## config.mk

```make
export PLATFORM = asap7
export DESIGN_NAME = if_stage_fetch_unit
export DESIGN_NICKNAME = d
export VERILOG_FILES = /design/src/rtl/if_stage_fetch_unit.sv
export SDC_FILE = /design/constraint.sdc
export NUM_CORES = 1
export LEC_CHECK = 0
export ABC_AREA = 1
export BUFFER_PORTS_ARGS = -buffer_cell BUFx3_ASAP7_75t_R
export CAP_MARGIN = 20
export CORE_ASPECT_RATIO = 1.2
export CORE_UTILIZATION = 53
export CORNER = TC
export CTS_CLUSTER_SIZE = 8
export DETAILED_ROUTE_END_ITERATION = 10
export PLACE_DENSITY = 0.89
export SYNTH_ARGS = -nofsm -noshare
export SYNTH_HDL_FRONTEND = slang
export SYNTH_SLANG_ARGS = --single-unit
```

## constraint.sdc

```tcl
# times in ps, capacitances in fF
create_clock -name clk -period 305 [get_ports clk]
set_input_delay 61 -clock clk [delete_from_list [all_inputs] [get_ports clk]]
set_output_delay 61 -clock clk [all_outputs]
set_load 5 [all_outputs]
```

## src/rtl/if_stage_fetch_unit.sv

```systemverilog
// rtl/if_stage_fetch_unit.sv - IF stage: PC, imem wait-state handshake, IF/ID register; optional counters under IF_PERF_CNT_EN
module if_stage_fetch_unit #(
    parameter int                 PC_W      = 16,
    parameter int                 INSTR_W   = 16,
    parameter logic [PC_W-1:0]    RESET_PC  = '0,
    parameter logic [INSTR_W-1:0] NOP_INSTR = '0
) (
    input  logic               clk,
    input  logic               rst_n,
    input  logic               pc_write,
    input  logic               id_write,
    input  logic               branch_taken,
    input  logic [PC_W-1:0]    branch_target,
    output logic [PC_W-1:0]    imem_addr,
    input  logic [INSTR_W-1:0] imem_rdata,
    input  logic               imem_ready,
    output logic [PC_W-1:0]    pc,
    output logic [INSTR_W-1:0] if_id_instr,
    output logic [PC_W-1:0]    if_id_pc_plus1,
    output logic               if_id_valid
`ifdef IF_PERF_CNT_EN
    ,
    output logic [15:0]        stall_cnt,
    output logic [15:0]        miss_cnt,
    output logic [15:0]        flush_cnt
`endif
);

    typedef enum logic [1:0] {
        BOOT = 2'd0,
        RUN  = 2'd1,
        MISS = 2'd2
    } state_t;

    state_t          state;
    logic            in_boot;
    logic            do_flush;
    logic            do_stall;
    logic            do_miss;
    logic [PC_W-1:0] pc_plus1;

    // Word-addressed sequential PC; wraps naturally at 2^PC_W.
    assign pc_plus1  = pc + PC_W'(1);
    assign imem_addr = pc;

    // Priority decode: flush > stall > miss > fetch. The illegal
    // pc_write=1/id_write=0 combination falls into the stall case.
    assign in_boot  = (state == BOOT);
    assign do_flush = !in_boot && branch_taken;
    assign do_stall = !in_boot && !branch_taken && !(pc_write && id_write);
    assign do_miss  = !in_boot && !branch_taken && pc_write && id_write && !imem_ready;

    // PC, IF/ID register and fetch FSM, all registered together.
    always_ff @(posedge clk or negedge rst_n) begin
        if (!rst_n) begin
            state          <= BOOT;
            pc             <= RESET_PC;
            if_id_instr    <= NOP_INSTR;
            if_id_pc_plus1 <= '0;
            if_id_valid    <= 1'b0;
        end else if (in_boot) begin
            state <= RUN;
        end else if (do_flush) begin
            pc          <= branch_target;
            if_id_instr <= NOP_INSTR;
            if_id_valid <= 1'b0;
            state       <= RUN;
        end else if (do_stall) begin
            if (id_write) begin
                if_id_instr <= NOP_INSTR;
                if_id_valid <= 1'b0;
            end
        end else if (do_miss) begin
            state       <= MISS;
            if_id_instr <= NOP_INSTR;
            if_id_valid <= 1'b0;
        end else begin
            pc             <= pc_plus1;
            if_id_instr    <= imem_rdata;
            if_id_pc_plus1 <= pc_plus1;
            if_id_valid    <= 1'b1;
            state          <= RUN;
        end
    end

`ifdef IF_PERF_CNT_EN
    function automatic logic [15:0] sat_inc(input logic [15:0] v);
        return (v == 16'hFFFF) ? v : v + 16'd1;
    endfunction

    // Saturating event counters, one per priority rule that can stop the fetch.
    always_ff @(posedge clk or negedge rst_n) begin
        if (!rst_n) begin
            stall_cnt <= '0;
            miss_cnt  <= '0;
            flush_cnt <= '0;
        end else begin
            if (do_stall) stall_cnt <= sat_inc(stall_cnt);
            if (do_miss)  miss_cnt  <= sat_inc(miss_cnt);
            if (do_flush) flush_cnt <= sat_inc(flush_cnt);
        end
    end
`endif

endmodule

```

* Word-level counts from Yosys, hierarchy flattened *
Index checks and enable logic that the tools add are counted.

cells by class
  add/subtract/negate cells = 1
  reductions and logical operators = 15
  eq/ne operators = 4
  bitwise operators = 4
  muxes and demuxes = 15

operators by type and width
  operator                                        number
  two-way mux 16 bit                              7
  adder 16 x 1 -> 16 bit (second input constant)  1
  two-way mux 2 bit                               4
  logical AND 1 bit                               7
  inequality test 3 bit (second input constant)   2
  zero test 1 bit                                 4
  two-way mux 1 bit                               4
  inequality test 2 bit (second input constant)   2
  inverter 1 bit                                  4
  AND reduction 4 bit                             1
  AND reduction 3 bit                             1
  zero test 2 bit                                 1
  AND reduction 2 bit                             1

storage, ports and cells
  input port bits = 38
  logic and storage cells = 44
  output and inout bits = 65
  register bits after elaboration = 51

* Depth between registers and ports, before layout *
Gate-level depths: netlist of the first run.

  depth in word-level cells = 10
  gate-level depth with buffers = 8
  gate-level depth less buffers = 8

* Worst setup path before layout of the first run *
Ideal clock, no wire load.

  path kind = reg-to-reg
  from = register pc[0] (netlist: imem_addr[0])
  to = register if_id_pc_plus1[14]
  path slack = 46.4 ps
  cell stages (with the launch flop) = 7
  period minus slack after synthesis = 258.6 ps
  data required time = 286.3 ps
  arrival time = 239.9 ps
  library setup time = 18.7 ps
  buffers on the path = 0
  path through = DFFASRHQNx1 > NOR2x1 > NAND2x1 > NOR2x1 > NAND2x1 > AO21x1 > AND2x2

between the ends
  cells in the longest elaborated chain, start to end = 1

RTL lines
  element                   RTL line  source
  start: declaration        17        output logic [PC_W-1:0] pc,
  start signal: assignment  64        pc <= branch_target;
  start signal: assignment  78        pc <= pc_plus1;
  adder 16 x 1 -> 16 bit    43        assign pc_plus1 = pc + PC_W'(1);
  end signal: assignment    80        if_id_pc_plus1 <= pc_plus1;
  end: declaration          19        output logic [PC_W-1:0] if_id_pc_plus1,

Every way passes these cells.
A chain may end at the register's enable or synchronous reset.

* Final worst setup path of the first run *
  from = register pc[1] (netlist: imem_addr[1])
  to = register if_id_pc_plus1[14]

Same word-level chain as after synthesis.

==> metrics.log, run 1 <==
[metrics] status: completed
[metrics] M4 Wirelength: 114 microns
[metrics] area of the die: 123 sq um
[metrics] clock period minus worst slack: 282 ps
[metrics] area delta synth->final: 28.5%
[metrics] largest net degree at the start of global routing: 52
[metrics] antenna violation net count after detailed routing: 0
[metrics] master of the slowest instance on the critical path: DFFASRHQNx1_ASAP7_75t_R
[metrics] source of the worst register-to-register timing path: imem_addr[1]$_DFFE_PN0P_
[metrics] share of synthesized flip-flops with an asynchronous set or reset: 100%
[metrics] number of buffers inserted for hold repair after clock tree synthesis: 0
[metrics] routed via count: 3322
[metrics] power per standard cell area: 16200 nW/um^2
[metrics] cells along the critical path: NOR2x1 -> NAND2x1 -> NOR2x1 -> NAND2x1 -> AO21x1 -> AND2x2
[metrics] horizontal extent of the die: just over 10 microns
[metrics] ratio of final minimum period to clock period: approximately 92%
[metrics] sequential area share after synthesis: 44.0%
[metrics] diode insertion count for antenna repair: 0
[metrics] worst relative slew slack: 51.1%
[metrics] vias in the first global route: 3220
[metrics] initial core utilization: 54.7%
[metrics] Clk pin slew, worst setup/hold paths: 48 ps
[metrics] total of cells resized after clock tree synthesis: 0
[metrics] clock insertion delay at the later pin of the skew report: 60 ps
[metrics] Routability Congestion: 0.556
[metrics] flip-flop cell with the highest count after synthesis: DFFASRHQNx1_ASAP7_75t_R
[metrics] most used standard cell by instance count after synthesis: INVx1_ASAP7_75t_R
[metrics] endpoint type of the worst setup path: flip-flop
[metrics] Startpoint Class: flip-flop
[metrics] routed wire length per instance: 1.70 microns
[metrics] half-perimeter wire length after placement: 757 microns
[metrics] number of DRC markers in iteration 0: 75
[metrics] TritonCTS clock tree: built
[metrics] total track usage: 9.34%
[metrics] Final Net Count: 517
[metrics] clock tree root driver cell: BUFx2_ASAP7_75t_R
[metrics] number of placement rows: 36
[metrics] setup total negative slack: 0 ps
[metrics] number of warning messages in the yosys log: 1
[metrics] y dimension of the die: between 10 and 15 microns
[metrics] remaining global-route overflow: 0
[metrics] largest cells by area after synthesis: DFFASRHQNx1_ASAP7_75t_R (44%), OAI21x1_ASAP7_75t_R (7.4%), INVx1_ASAP7_75t_R (6.8%)
[metrics] required time of the critical path: 347 ps
[metrics] io pins: 103
[metrics] post-synth top area share: between 40% and 50%
[metrics] share of post-route cells with drive strength above 1: 35.0%
[metrics] Lkg Pwr: 38.9 nW
[metrics] clk sink count: 51
[metrics] M2 wire length: 308 microns
[metrics] class of the worst hold path: input pin to flip-flop
[metrics] register bit count reported by yosys: 51
[metrics] biggest fanout along the worst timing path: 6
[metrics] cell type with the highest aggregate area in the netlist: DFFASRHQNx1_ASAP7_75t_R
[metrics] unrepaired setup endpoints after global routing: false
[metrics] netlist area before placement: 43.9 sq um
[metrics] wire length on M3: 480 microns
[metrics] CP peak stage delay: a little under 80 ps
[metrics] maximum clock insertion buffer count: 2
[metrics] worst vdd ir: 0.00413 V
[metrics] startpoint of the worst hold path: branch_target[5]
[metrics] mean instance size in the synthesized netlist: 0.129 sq um
[metrics] Setup Fix Bufs, Post-CTS: 0
[metrics] mean number of vias per cell: about 6
[metrics] setup violators final: 0
[metrics] MaxCap Viol Count: 0
[metrics] number of remaining DRC errors: 0
[metrics] hold violation count in the final report: 0
[metrics] critical path startpoint: imem_addr[1]$_DFFE_PN0P_
[metrics] maximum clock frequency: ~3500 MHz
[metrics] global-route wire length before repair: 1520 microns
[metrics] post-route design area: 56.5 sq um
[metrics] Worst Max-Slew Pin Slew: 156 ps
[metrics] Worst Path Class, Setup: flip-flop to flip-flop
[metrics] 1st-pass router iterations: 4
[metrics] clock tree skew after final layout: roughly 8.0 ps
[metrics] instance count of the mapped netlist: 340
[metrics] core outline area: between 80 and 90 sq um
[metrics] ranking of synthesized cells by instance count: INVx1_ASAP7_75t_R (68), DFFASRHQNx1_ASAP7_75t_R (51), AND2x2_ASAP7_75t_R (33), NAND2x1_ASAP7_75t_R (29), NOR2x1_ASAP7_75t_R (29)
[metrics] clock buffers created by TritonCTS: 5
[metrics] Port Buffers: a little over 100
[metrics] H-tree Lvls: 2
[metrics] final slew viol count: 0
[metrics] total cell area at the placement stage: 55.7 sq um
[metrics] Worst Path Arrival: 324 ps
[metrics] number of distinct library cell variants in the gate-level netlist after synthesis: 25
[metrics] total wirelength of the detailed-routed design: about 940 microns
[layout make-up]
class,count,area (sq um)
Clock buffer,7,0.744
Clock inverter,1,0.0729
Fill cell,438,23.8
Inverter,72,3.21
Multi-Input combinational cell,188,19.1
Sequential cell,51,19.3
Tap cell,72,2.10
Tie cell,51,2.23
Timing Repair Buffer,110,9.68
[cell usage in the layout, fill, tap and decap left out, drive strengths merged]
| cell type | synthesis | final |
|---|---|---|
| BUF | 28 | 117 |
| INV | 72 | 73 |
| DFFASRHQN | 51 | 51 |
| TIEHI | 1 | 51 |
| AND2 | 34 | 34 |
| NAND2 | 31 | 31 |
| NOR2 | 30 | 30 |
| OAI21 | 28 | 28 |
| AO21 | 24 | 24 |
| AO32 | 16 | 16 |
| AOI21 | 9 | 9 |
| XOR2 | 7 | 7 |
| NAND3 | 3 | 3 |
| AND3 | 2 | 2 |
| XNOR2 | 1 | 1 |
| OAI22 | 1 | 1 |
| OR2 | 1 | 1 |
| AND4 | 1 | 1 |
[metrics by stage]
stage / power [mW] / instances / hold slack, ps / setup slack, ps / util, %
finish: 0.915 / 552 / 13.1 / 23.0 / 70.3
global route: 0.944 / 552 / 9.36 / 13.5 / 70.3
CTS: 0.919 / 552 / 13.0 / 22.5 / 70.3
detailed placement: 0.817 / 544 / 68.5 / 33.8 / 69.3
global placement: 0.810 / 544 / 67.8 / 37.5 / 69.3
floorplan: 0.676 / 390 / 39.8 / 46.4 / -
[metal layers]
metal	vias to the layer above	share of wire, %	GRT usage (%)
M7	-	0	0
M6	0	0	0
M5	0	3.9	2.81
M4	60	12	4.15
M3	257	51	19.4
M2	1742	33	19.3
M1	1263	-	-
[final timing paths]
check                                            endpoint  slack (ps)  cells after the start
min in group asynchronous      if_id_instr[3]$_DFFE_PN0P_          20                      1
max in group asynchronous       imem_addr[13]$_DFFE_PN0P_         246                      1
setup / recovery           if_id_pc_plus1[14]$_DFFE_PN0P_          23                      6
hold reg to reg               if_id_instr[14]$_DFFE_PN0P_          66                      2
hold / removal                   imem_addr[5]$_DFFE_PN0P_          13                      3
setup reg to reg           if_id_pc_plus1[14]$_DFFE_PN0P_          23                      6
[worst max-delay path: cells and delay by family (launching register included)]
family             cells  cell delay [ps]
DFF                    1               78
AOI/OAI and AO/OA      1               26
and+or+nand+nor        5              158
[logic make-up (layout without fill, tap and decap cells)]
family                 Yosys count  after routing  synth area share [%]
XOR/XNOR                         8              8                  2.92
buffers and inverters          100            190                  12.4
flip-flops                      51             51                  44.0
AND/OR/NAND/NOR                102            102                  21.4
other                            1             51                0.0995
AO/OA/AOI/OAI                   78             78                  19.2
[registers in the layout, summed over array words and instances, names as in the netlist]
name	flops
imem_addr	16
state	2
if_id_pc_plus1	16
if_id_instr	16
if_id_valid	1
[power by group]
| part | switching (mW) | internal [mW] | total (mW) |
|---|---|---|---|
| sequential | 0.0409 | 0.241 | 0.281 |
| clock | 0.0632 | 0.0429 | 0.106 |
| combinational | 0.313 | 0.214 | 0.527 |
| total | 0.417 | 0.497 | 0.915 |
No activity file was read; power rests on OpenSTA's default activity.
==> inputs of run 2 (changes only) <==
--- a/config.mk
+++ b/config.mk
@@ -14,6 +14,7 @@
 export CTS_CLUSTER_SIZE = 8
 export DETAILED_ROUTE_END_ITERATION = 10
 export PLACE_DENSITY = 0.89
+export RECOVER_POWER = 25
 export SYNTH_ARGS = -nofsm -noshare
 export SYNTH_HDL_FRONTEND = slang
 export SYNTH_SLANG_ARGS = --single-unit
==> run 2 against run 1 <==
Compared with the run above: cell count did not move; worst setup slack did not move; first-iteration DRC count unchanged; routed wire length stayed put; maximum frequency is the same; die area is the same; sequential power barely moved; clock-buffer cell count stayed put; cell area about the same; clock skew unchanged; combinational power barely moved; largest power group unchanged; highest routed layer unchanged.
==> metrics.log, run 2 (same netlist as run 1, synthesis figures left out) <==
[metrics] number of buffers inserted for hold repair after clock tree synthesis: 0 (unchanged)
[metrics] area delta synth->final: 28.5% (about the same)
[metrics] maximum clock insertion buffer count: 2 (unchanged)
[metrics] clock tree root driver cell: BUFx2_ASAP7_75t_R
[metrics] Lkg Pwr: 38.9 nW (about the same)
[metrics] area of the die: 123 sq um (unchanged)
[metrics] Port Buffers: 102 (unchanged)
[metrics] total cell area at the placement stage: 55.7 sq um (unchanged)
[metrics] Routability Congestion: 0.556 (unchanged)
[metrics] 1st-pass router iterations: 4 (unchanged)
[metrics] fill cell count: 436 (-0.46%)
[metrics] vias in the first global route: 3220 (unchanged)
[metrics] total power draw: 0.915 mW (about the same)
[metrics] routed wire length per instance: 1.70 microns (unchanged)
[metrics] Final Instance Count excl. Fillers: 552 (unchanged)
[metrics] TritonCTS clock tree: built
[metrics] power per standard cell area: 16200 nW/um^2 (about the same)
[metrics] worst vdd ir: 0.00413 V (about the same)
[metrics] mean number of vias per cell: 6.02 (unchanged)
[metrics] Hold Crit Endpoint: imem_addr[5]$_DFFE_PN0P_
[metrics] clk sink count: 51 (unchanged)
[metrics] setup slack after layout: 23.0 ps (unchanged)
[metrics] hold violation count in the final report: 0 (unchanged)
[metrics] final slew viol count: 0 (unchanged)
[metrics] largest net degree at the start of global routing: 52 (unchanged)
[metrics] MaxCap Viol Count: 0 (unchanged)
[metrics] setup total negative slack: 0 ps (unchanged)
[metrics] Worst Path Arrival: 324 ps (about the same)
[metrics] most common cell after layout, fill and taps aside: BUFx3_ASAP7_75t_R
[metrics] biggest fanout along the worst timing path: 6 (unchanged)
[metrics] number of DRC markers in iteration 0: 75 (unchanged)
[metrics] placed cell count: 544 (unchanged)
[metrics] endpoint type of the worst setup path: flip-flop
[metrics] M2 wire length: 308 microns (unchanged)
[metrics] y dimension of the die: 12.0 microns (unchanged)
[metrics] io pins: 103 (unchanged)
[metrics] worst relative slew slack: 29.8% (-21 points)
[metrics] routed via count: 3322 (unchanged)
[metrics] post-route design area: 56.5 sq um (about the same)
[metrics] reg2reg path depth: 6 (unchanged)
[metrics] total of cells resized after clock tree synthesis: 0 (unchanged)
[metrics] unrepaired setup endpoints after global routing: false
[metrics] ratio of final minimum period to clock period: 92.5% (unchanged)
[metrics] M4 Wirelength: 114 microns (unchanged)
[metrics] setup slack of the worst register-to-register path: 23 ps (about the same)
[metrics] remaining global-route overflow: 0 (unchanged)
[metrics] Clk pin slew, worst setup/hold paths: 48 ps (about the same)
[metrics] horizontal extent of the die: 10.3 microns (unchanged)
[metrics] worst hold path cell count: 3 (unchanged)
[metrics] Startpoint Class: flip-flop
[metrics] Worst Path Class, Setup: flip-flop to flip-flop
[metrics] half-perimeter wire length after placement: 757 microns (unchanged)
[metrics] clock insertion delay at the later pin of the skew report: 60 ps (about the same)
[metrics] source of the worst register-to-register timing path: imem_addr[1]$_DFFE_PN0P_
[metrics] wire length on M3: 480 microns (unchanged)
[metrics] number of placement rows: 36 (unchanged)
[metrics] fin util: 70.3% (about the same)
[metrics] status: completed
[metrics] clock buffers created by TritonCTS: 5 (unchanged)
[metrics] commonest cells after routing, fill and taps aside: BUFx3_ASAP7_75t_R (108), INVx1_ASAP7_75t_R (68), DFFASRHQNx1_ASAP7_75t_R (51), TIEHIx1_ASAP7_75t_R (51), AND2x2_ASAP7_75t_R (33)
[metrics] H-tree Lvls: 2 (unchanged)
[metrics] total wirelength of the detailed-routed design: 941 microns (unchanged)
[metrics] topmost layer with routed signal wires: M5
[metrics] startpoint of the worst hold path: branch_target[5]
[metrics] number of remaining DRC errors: 0 (unchanged)
[metrics] Final Net Count: 517 (unchanged)
[metrics] diode insertion count for antenna repair: 0 (unchanged)
[metrics] antenna violation net count after detailed routing: 0 (unchanged)
[metrics] Setup Fix Bufs, Post-CTS: 0 (unchanged)
[metrics] Post-Route Hold Slack: 13.1 ps (unchanged)
[metrics] maximum clock frequency: 3550 MHz (unchanged)
[metrics] setup violators final: 0 (unchanged)
[metrics] Worst Max-Slew Pin Slew: 224 ps (+68.0 ps)
[metrics] total track usage: 9.34% (unchanged)
[metrics] share of post-route cells with drive strength above 1: 35.0% (unchanged)
[metrics] clock tree skew after final layout: 8.02 ps (unchanged)
[metrics] core outline area: 80.3 sq um (unchanged)
[metrics] global-route wire length before repair: 1520 microns (unchanged)
[metrics] clock period minus worst slack: 282 ps (unchanged)
[metrics] initial core utilization: 54.7% (unchanged)
[metrics] DP Worst Slack: 33.8 ps (unchanged)
[metrics] required time of the critical path: 347 ps (about the same)
[metrics] FF-to-FF End: if_id_pc_plus1[14]$_DFFE_PN0P_
[metrics] class of the worst hold path: input pin to flip-flop
-- run 2: changes by cell type in the layout (fill, tap and decap cells not counted) --
cell	change
BUFx2_ASAP7_75t_R	+1
BUFx3_ASAP7_75t_R	-1
-- run 2: cell type report --
cell class	count	area, sq um	share of cell area [%]
multi-input cells	188	19.1	33.8
well taps	72	2.10	3.72
clock buffers	7	0.744	1.32
repair buffers	110	9.67	17.1
inverters	72	3.21	5.68
clock inverters	1	0.0729	0.129
flip-flops and latches	51	19.3	34.2
tie cells	51	2.23	3.95
-- run 2: worst max-delay path: stages, from the launching register on --
cell                     delay [ps]
DFFASRHQNx1_ASAP7_75t_R          78
NOR2x1_ASAP7_75t_R               30
NAND2x1_ASAP7_75t_R              29
NOR2x1_ASAP7_75t_R               39
NAND2x1_ASAP7_75t_R              40
AO21x1_ASAP7_75t_R               26
AND2x2_ASAP7_75t_R               20
-- run 2: report_power, final --
part / internal, mW / switching (mW) / total [mW]
clock: 0.0429 / 0.0632 / 0.106
combinational: 0.214 / 0.313 / 0.527
sequential: 0.241 / 0.0409 / 0.282
-- run 2: routing by layer --
metal  GRT usage [%]  vias to the layer above
M1                 -                     1263
M2              19.3                     1742
M3              19.4                      257
M4              4.15                       60
M5              2.81                        0
M6                 0                        0
M7                 0                        -
-- run 2: worst max path at each step --
stage,start,endpoint,slack [ps],cells past startpoint
3_3_place_gp,imem_addr[1]$_DFFE_PN0P_,imem_addr[15]$_DFFE_PN0P_,37,7
2_1_floorplan,imem_addr[0]$_DFFE_PN0P_,if_id_pc_plus1[14]$_DFFE_PN0P_,46,6
3_5_place_dp,imem_addr[1]$_DFFE_PN0P_,imem_addr[15]$_DFFE_PN0P_,34,7
5_1_grt,imem_addr[1]$_DFFE_PN0P_,if_id_pc_plus1[14]$_DFFE_PN0P_,13,6
4_1_cts,imem_addr[1]$_DFFE_PN0P_,if_id_pc_plus1[14]$_DFFE_PN0P_,23,6
6_report,imem_addr[1]$_DFFE_PN0P_,if_id_pc_plus1[14]$_DFFE_PN0P_,23,6
==> inputs of run 3 (changes only) <==
--- a/config.mk
+++ b/config.mk
@@ -15,6 +15,7 @@
 export DETAILED_ROUTE_END_ITERATION = 10
 export PLACE_DENSITY = 0.89
 export RECOVER_POWER = 25
+export REMOVE_ABC_BUFFERS = 1
 export SYNTH_ARGS = -nofsm -noshare
 export SYNTH_HDL_FRONTEND = slang
 export SYNTH_SLANG_ARGS = --single-unit
==> run 3 against run 2 <==
Compared with the run above: clock-buffer cell count unchanged; sequential power about the same; die area unchanged; clock power about the same; maximum frequency about the same; cell count decreased by 0.18%; first-iteration DRC count decreased by 9.3%; global-route usage decreased by 0.098 points; largest power group unchanged; highest routed layer unchanged.
==> metrics.log, run 3 (same netlist as run 1, synthesis figures left out) <==
[metrics] status: completed
[metrics] routed wire length per instance: 1.67 microns (-1.8%)
[metrics] reg2reg path depth: 8 (+2)
[metrics] mean number of vias per cell: 5.87 (-2.4%)
[metrics] worst hold path cell count: 2 (-1)
[metrics] area of the die: 123 sq um (unchanged)
[metrics] Worst Path Arrival: 321 ps (-4 ps)
[metrics] Final Net Count: 516 (-0.19%)
[metrics] setup slack after layout: 22.9 ps (-0.0768 ps)
[metrics] source of the worst register-to-register timing path: state[1]$_DFFE_PN0P_
[metrics] initial core utilization: 54.7% (unchanged)
[metrics] number of placement rows: 36 (unchanged)
[metrics] total of cells resized after clock tree synthesis: 0 (unchanged)
[metrics] number of DRC markers in iteration 0: 68 (-9.3%)
[metrics] vias in the first global route: 3163 (-1.8%)
[metrics] maximum clock frequency: 3550 MHz (about the same)
[metrics] io pins: 103 (unchanged)
[metrics] routed via count: 3236 (-2.6%)
[metrics] worst relative slew slack: 30.8% (+0.97 points)
[metrics] clk sink count: 51 (unchanged)
[metrics] total area of multi-input combinational cells: 19.2 sq um (+0.46%)
[metrics] diode insertion count for antenna repair: 0 (unchanged)
[metrics] ratio of final minimum period to clock period: 92.5% (about the same)
[metrics] Lkg Pwr: 38.5 nW (-0.84%)
[metrics] Routability Congestion: 0.586 (+5.5%)
[metrics] y dimension of the die: 12.0 microns (unchanged)
[metrics] class of the worst hold path: input pin to flip-flop
[metrics] maximum clock insertion buffer count: 2 (unchanged)
[metrics] fill cell count: 403 (-7.6%)
[metrics] total wirelength of the detailed-routed design: 922 microns (-2.0%)
[metrics] clock buffers created by TritonCTS: 5 (unchanged)
[metrics] remaining global-route overflow: 0 (unchanged)
[metrics] share of post-route cells with drive strength above 1: 34.7% (-0.34 points)
[metrics] global-route wire length before repair: 1500 microns (-1.6%)
[metrics] area delta synth->final: 28.1%
[metrics] most common cell after layout, fill and taps aside: BUFx3_ASAP7_75t_R
[metrics] horizontal extent of the die: 10.3 microns (unchanged)
[metrics] startpoint of the worst hold path: imem_rdata[10]
[metrics] power per standard cell area: 16200 nW/um^2 (about the same)
[metrics] largest net degree at the start of global routing: 52 (unchanged)
[metrics] antenna violation net count after detailed routing: 0 (unchanged)
[metrics] unrepaired setup endpoints after global routing: false
[metrics] TritonCTS clock tree: built
[metrics] worst vdd ir: 0.00449 V (+8.6%)
[metrics] clock insertion delay at the later pin of the skew report: 58 ps (-2 ps)
[metrics] endpoint type of the worst setup path: flip-flop
[metrics] 1st-pass router iterations: 4 (unchanged)
[metrics] clock period minus worst slack: 282 ps (+0.0768 ps)
[metrics] required time of the critical path: 344 ps (-4 ps)
[metrics] biggest fanout along the worst timing path: 13 (+7)
[metrics] flip-flop and latch area: 19.3 sq um (unchanged)
[metrics] clock tree root driver cell: BUFx2_ASAP7_75t_R
[metrics] final slew viol count: 0 (unchanged)
[metrics] number of remaining DRC errors: 0 (unchanged)
[metrics] total track usage: 9.24% (-0.098 points)
[metrics] critical path startpoint: state[1]$_DFFE_PN0P_
[metrics] DP Worst Slack: 17.4 ps (-16.4 ps)
[metrics] half-perimeter wire length after placement: 722 microns (-4.7%)
[metrics] commonest cells after routing, fill and taps aside: BUFx3_ASAP7_75t_R (107), INVx1_ASAP7_75t_R (68), DFFASRHQNx1_ASAP7_75t_R (51), TIEHIx1_ASAP7_75t_R (51), AND2x2_ASAP7_75t_R (33)
[metrics] Port Buffers: 102 (unchanged)
[metrics] Worst Path Class, Setup: flip-flop to flip-flop
[metrics] setup violators final: 0 (unchanged)
[metrics] Clk pin slew, worst setup/hold paths: 47 ps (-2 ps)
[metrics] Worst Max-Slew Pin Slew: 221 ps (-3.10 ps)
[metrics] H-tree Lvls: 2 (unchanged)
[metrics] MaxCap Viol Count: 0 (unchanged)
[metrics] total power draw: 0.912 mW (-0.32%)
[metrics] core outline area: 80.3 sq um (unchanged)
[metrics] clock tree skew after final layout: 6.04 ps (-1.98 ps)
[metrics] Startpoint Class: flip-flop
[metrics] hold violation count in the final report: 0 (unchanged)
==> run 3: changes by cell type in the layout (fill, tap and decap cells not counted), sizes merged <==
cell | previous run | this run
NAND2 | 31 | 32
BUF | 117 | 115
==> run 3: critical path: stages (launching register included) <==
cell and delay [ps]:
DFFASRHQNx1_ASAP7_75t_R 77, AND2x4_ASAP7_75t_R 30, NOR2x2_ASAP7_75t_R 11, OAI21x1_ASAP7_75t_R 27, NAND2x2_ASAP7_75t_R 31, BUFx3_ASAP7_75t_R 36
AND2x2_ASAP7_75t_R 27, INVx1_ASAP7_75t_R 10, OAI21x1_ASAP7_75t_R 8
==> run 3: area by class of cell <==
cell class | instances | area share (%)
sequential | 51 | 34.3
multi-input combinational | 189 | 34.1
timing repair buffer | 108 | 16.8
inverter | 72 | 5.70
tie | 51 | 3.96
tap | 72 | 3.73
clock buffer | 7 | 1.32
clock inverter | 1 | 0.129
==> run 3: layer usage <==
metal	up-vias	global-route usage [%]	wire (microns)
M1	1262	-	-
M3	242	18.9	465
M7	-	0	0
M6	0	0	0
M4	42	5.54	143
M2	1690	18.6	286
M5	0	2.22	26
==> run 3: worst paths after layout <==
check,to,slack [ps]
setup / recovery,imem_addr[5]$_DFFE_PN0P_,23
hold reg to reg,if_id_instr[13]$_DFFE_PN0P_,65
setup reg to reg,imem_addr[5]$_DFFE_PN0P_,23
max in group asynchronous,state[0]$_DFFE_PN0P_,220
min in group asynchronous,imem_addr[14]$_DFFE_PN0P_,41
hold / removal,if_id_instr[10]$_DFFE_PN0P_,14
==> run 3: report_power, final <==
| part | switching, mW | internal (mW) | leakage [nW] |
|---|---|---|---|
| Sequential | 0.0413 | 0.241 | 8.52 |
| Clock | 0.0632 | 0.0429 | 0.964 |
| Combinational | 0.311 | 0.212 | 29.1 |
==> run 3: metrics by stage <==
stage / hold slack, ps / util [%] / std cells / cell area [sq um] / TNS [ps]
floorplan: 39.8 / - / 362 / 43.9 / -443
global placement: 67.6 / 69.0 / 542 / 55.4 / 0
detailed placement: 67.9 / 69.0 / 542 / 55.4 / 0
CTS: 14.3 / 70.0 / 550 / 56.2 / 0
global route: 10.3 / 70.1 / 551 / 56.3 / 0
finish: 14.3 / 70.1 / 551 / 56.3 / 0
==> run 3: timing repair <==
action | 4_1_cts | 5_1_grt
hold endpoints to repair | 0 | 0
hold buffers | 0 | 0
setup endpoints to repair | 0 | 4
setup buffers | 0 | 0
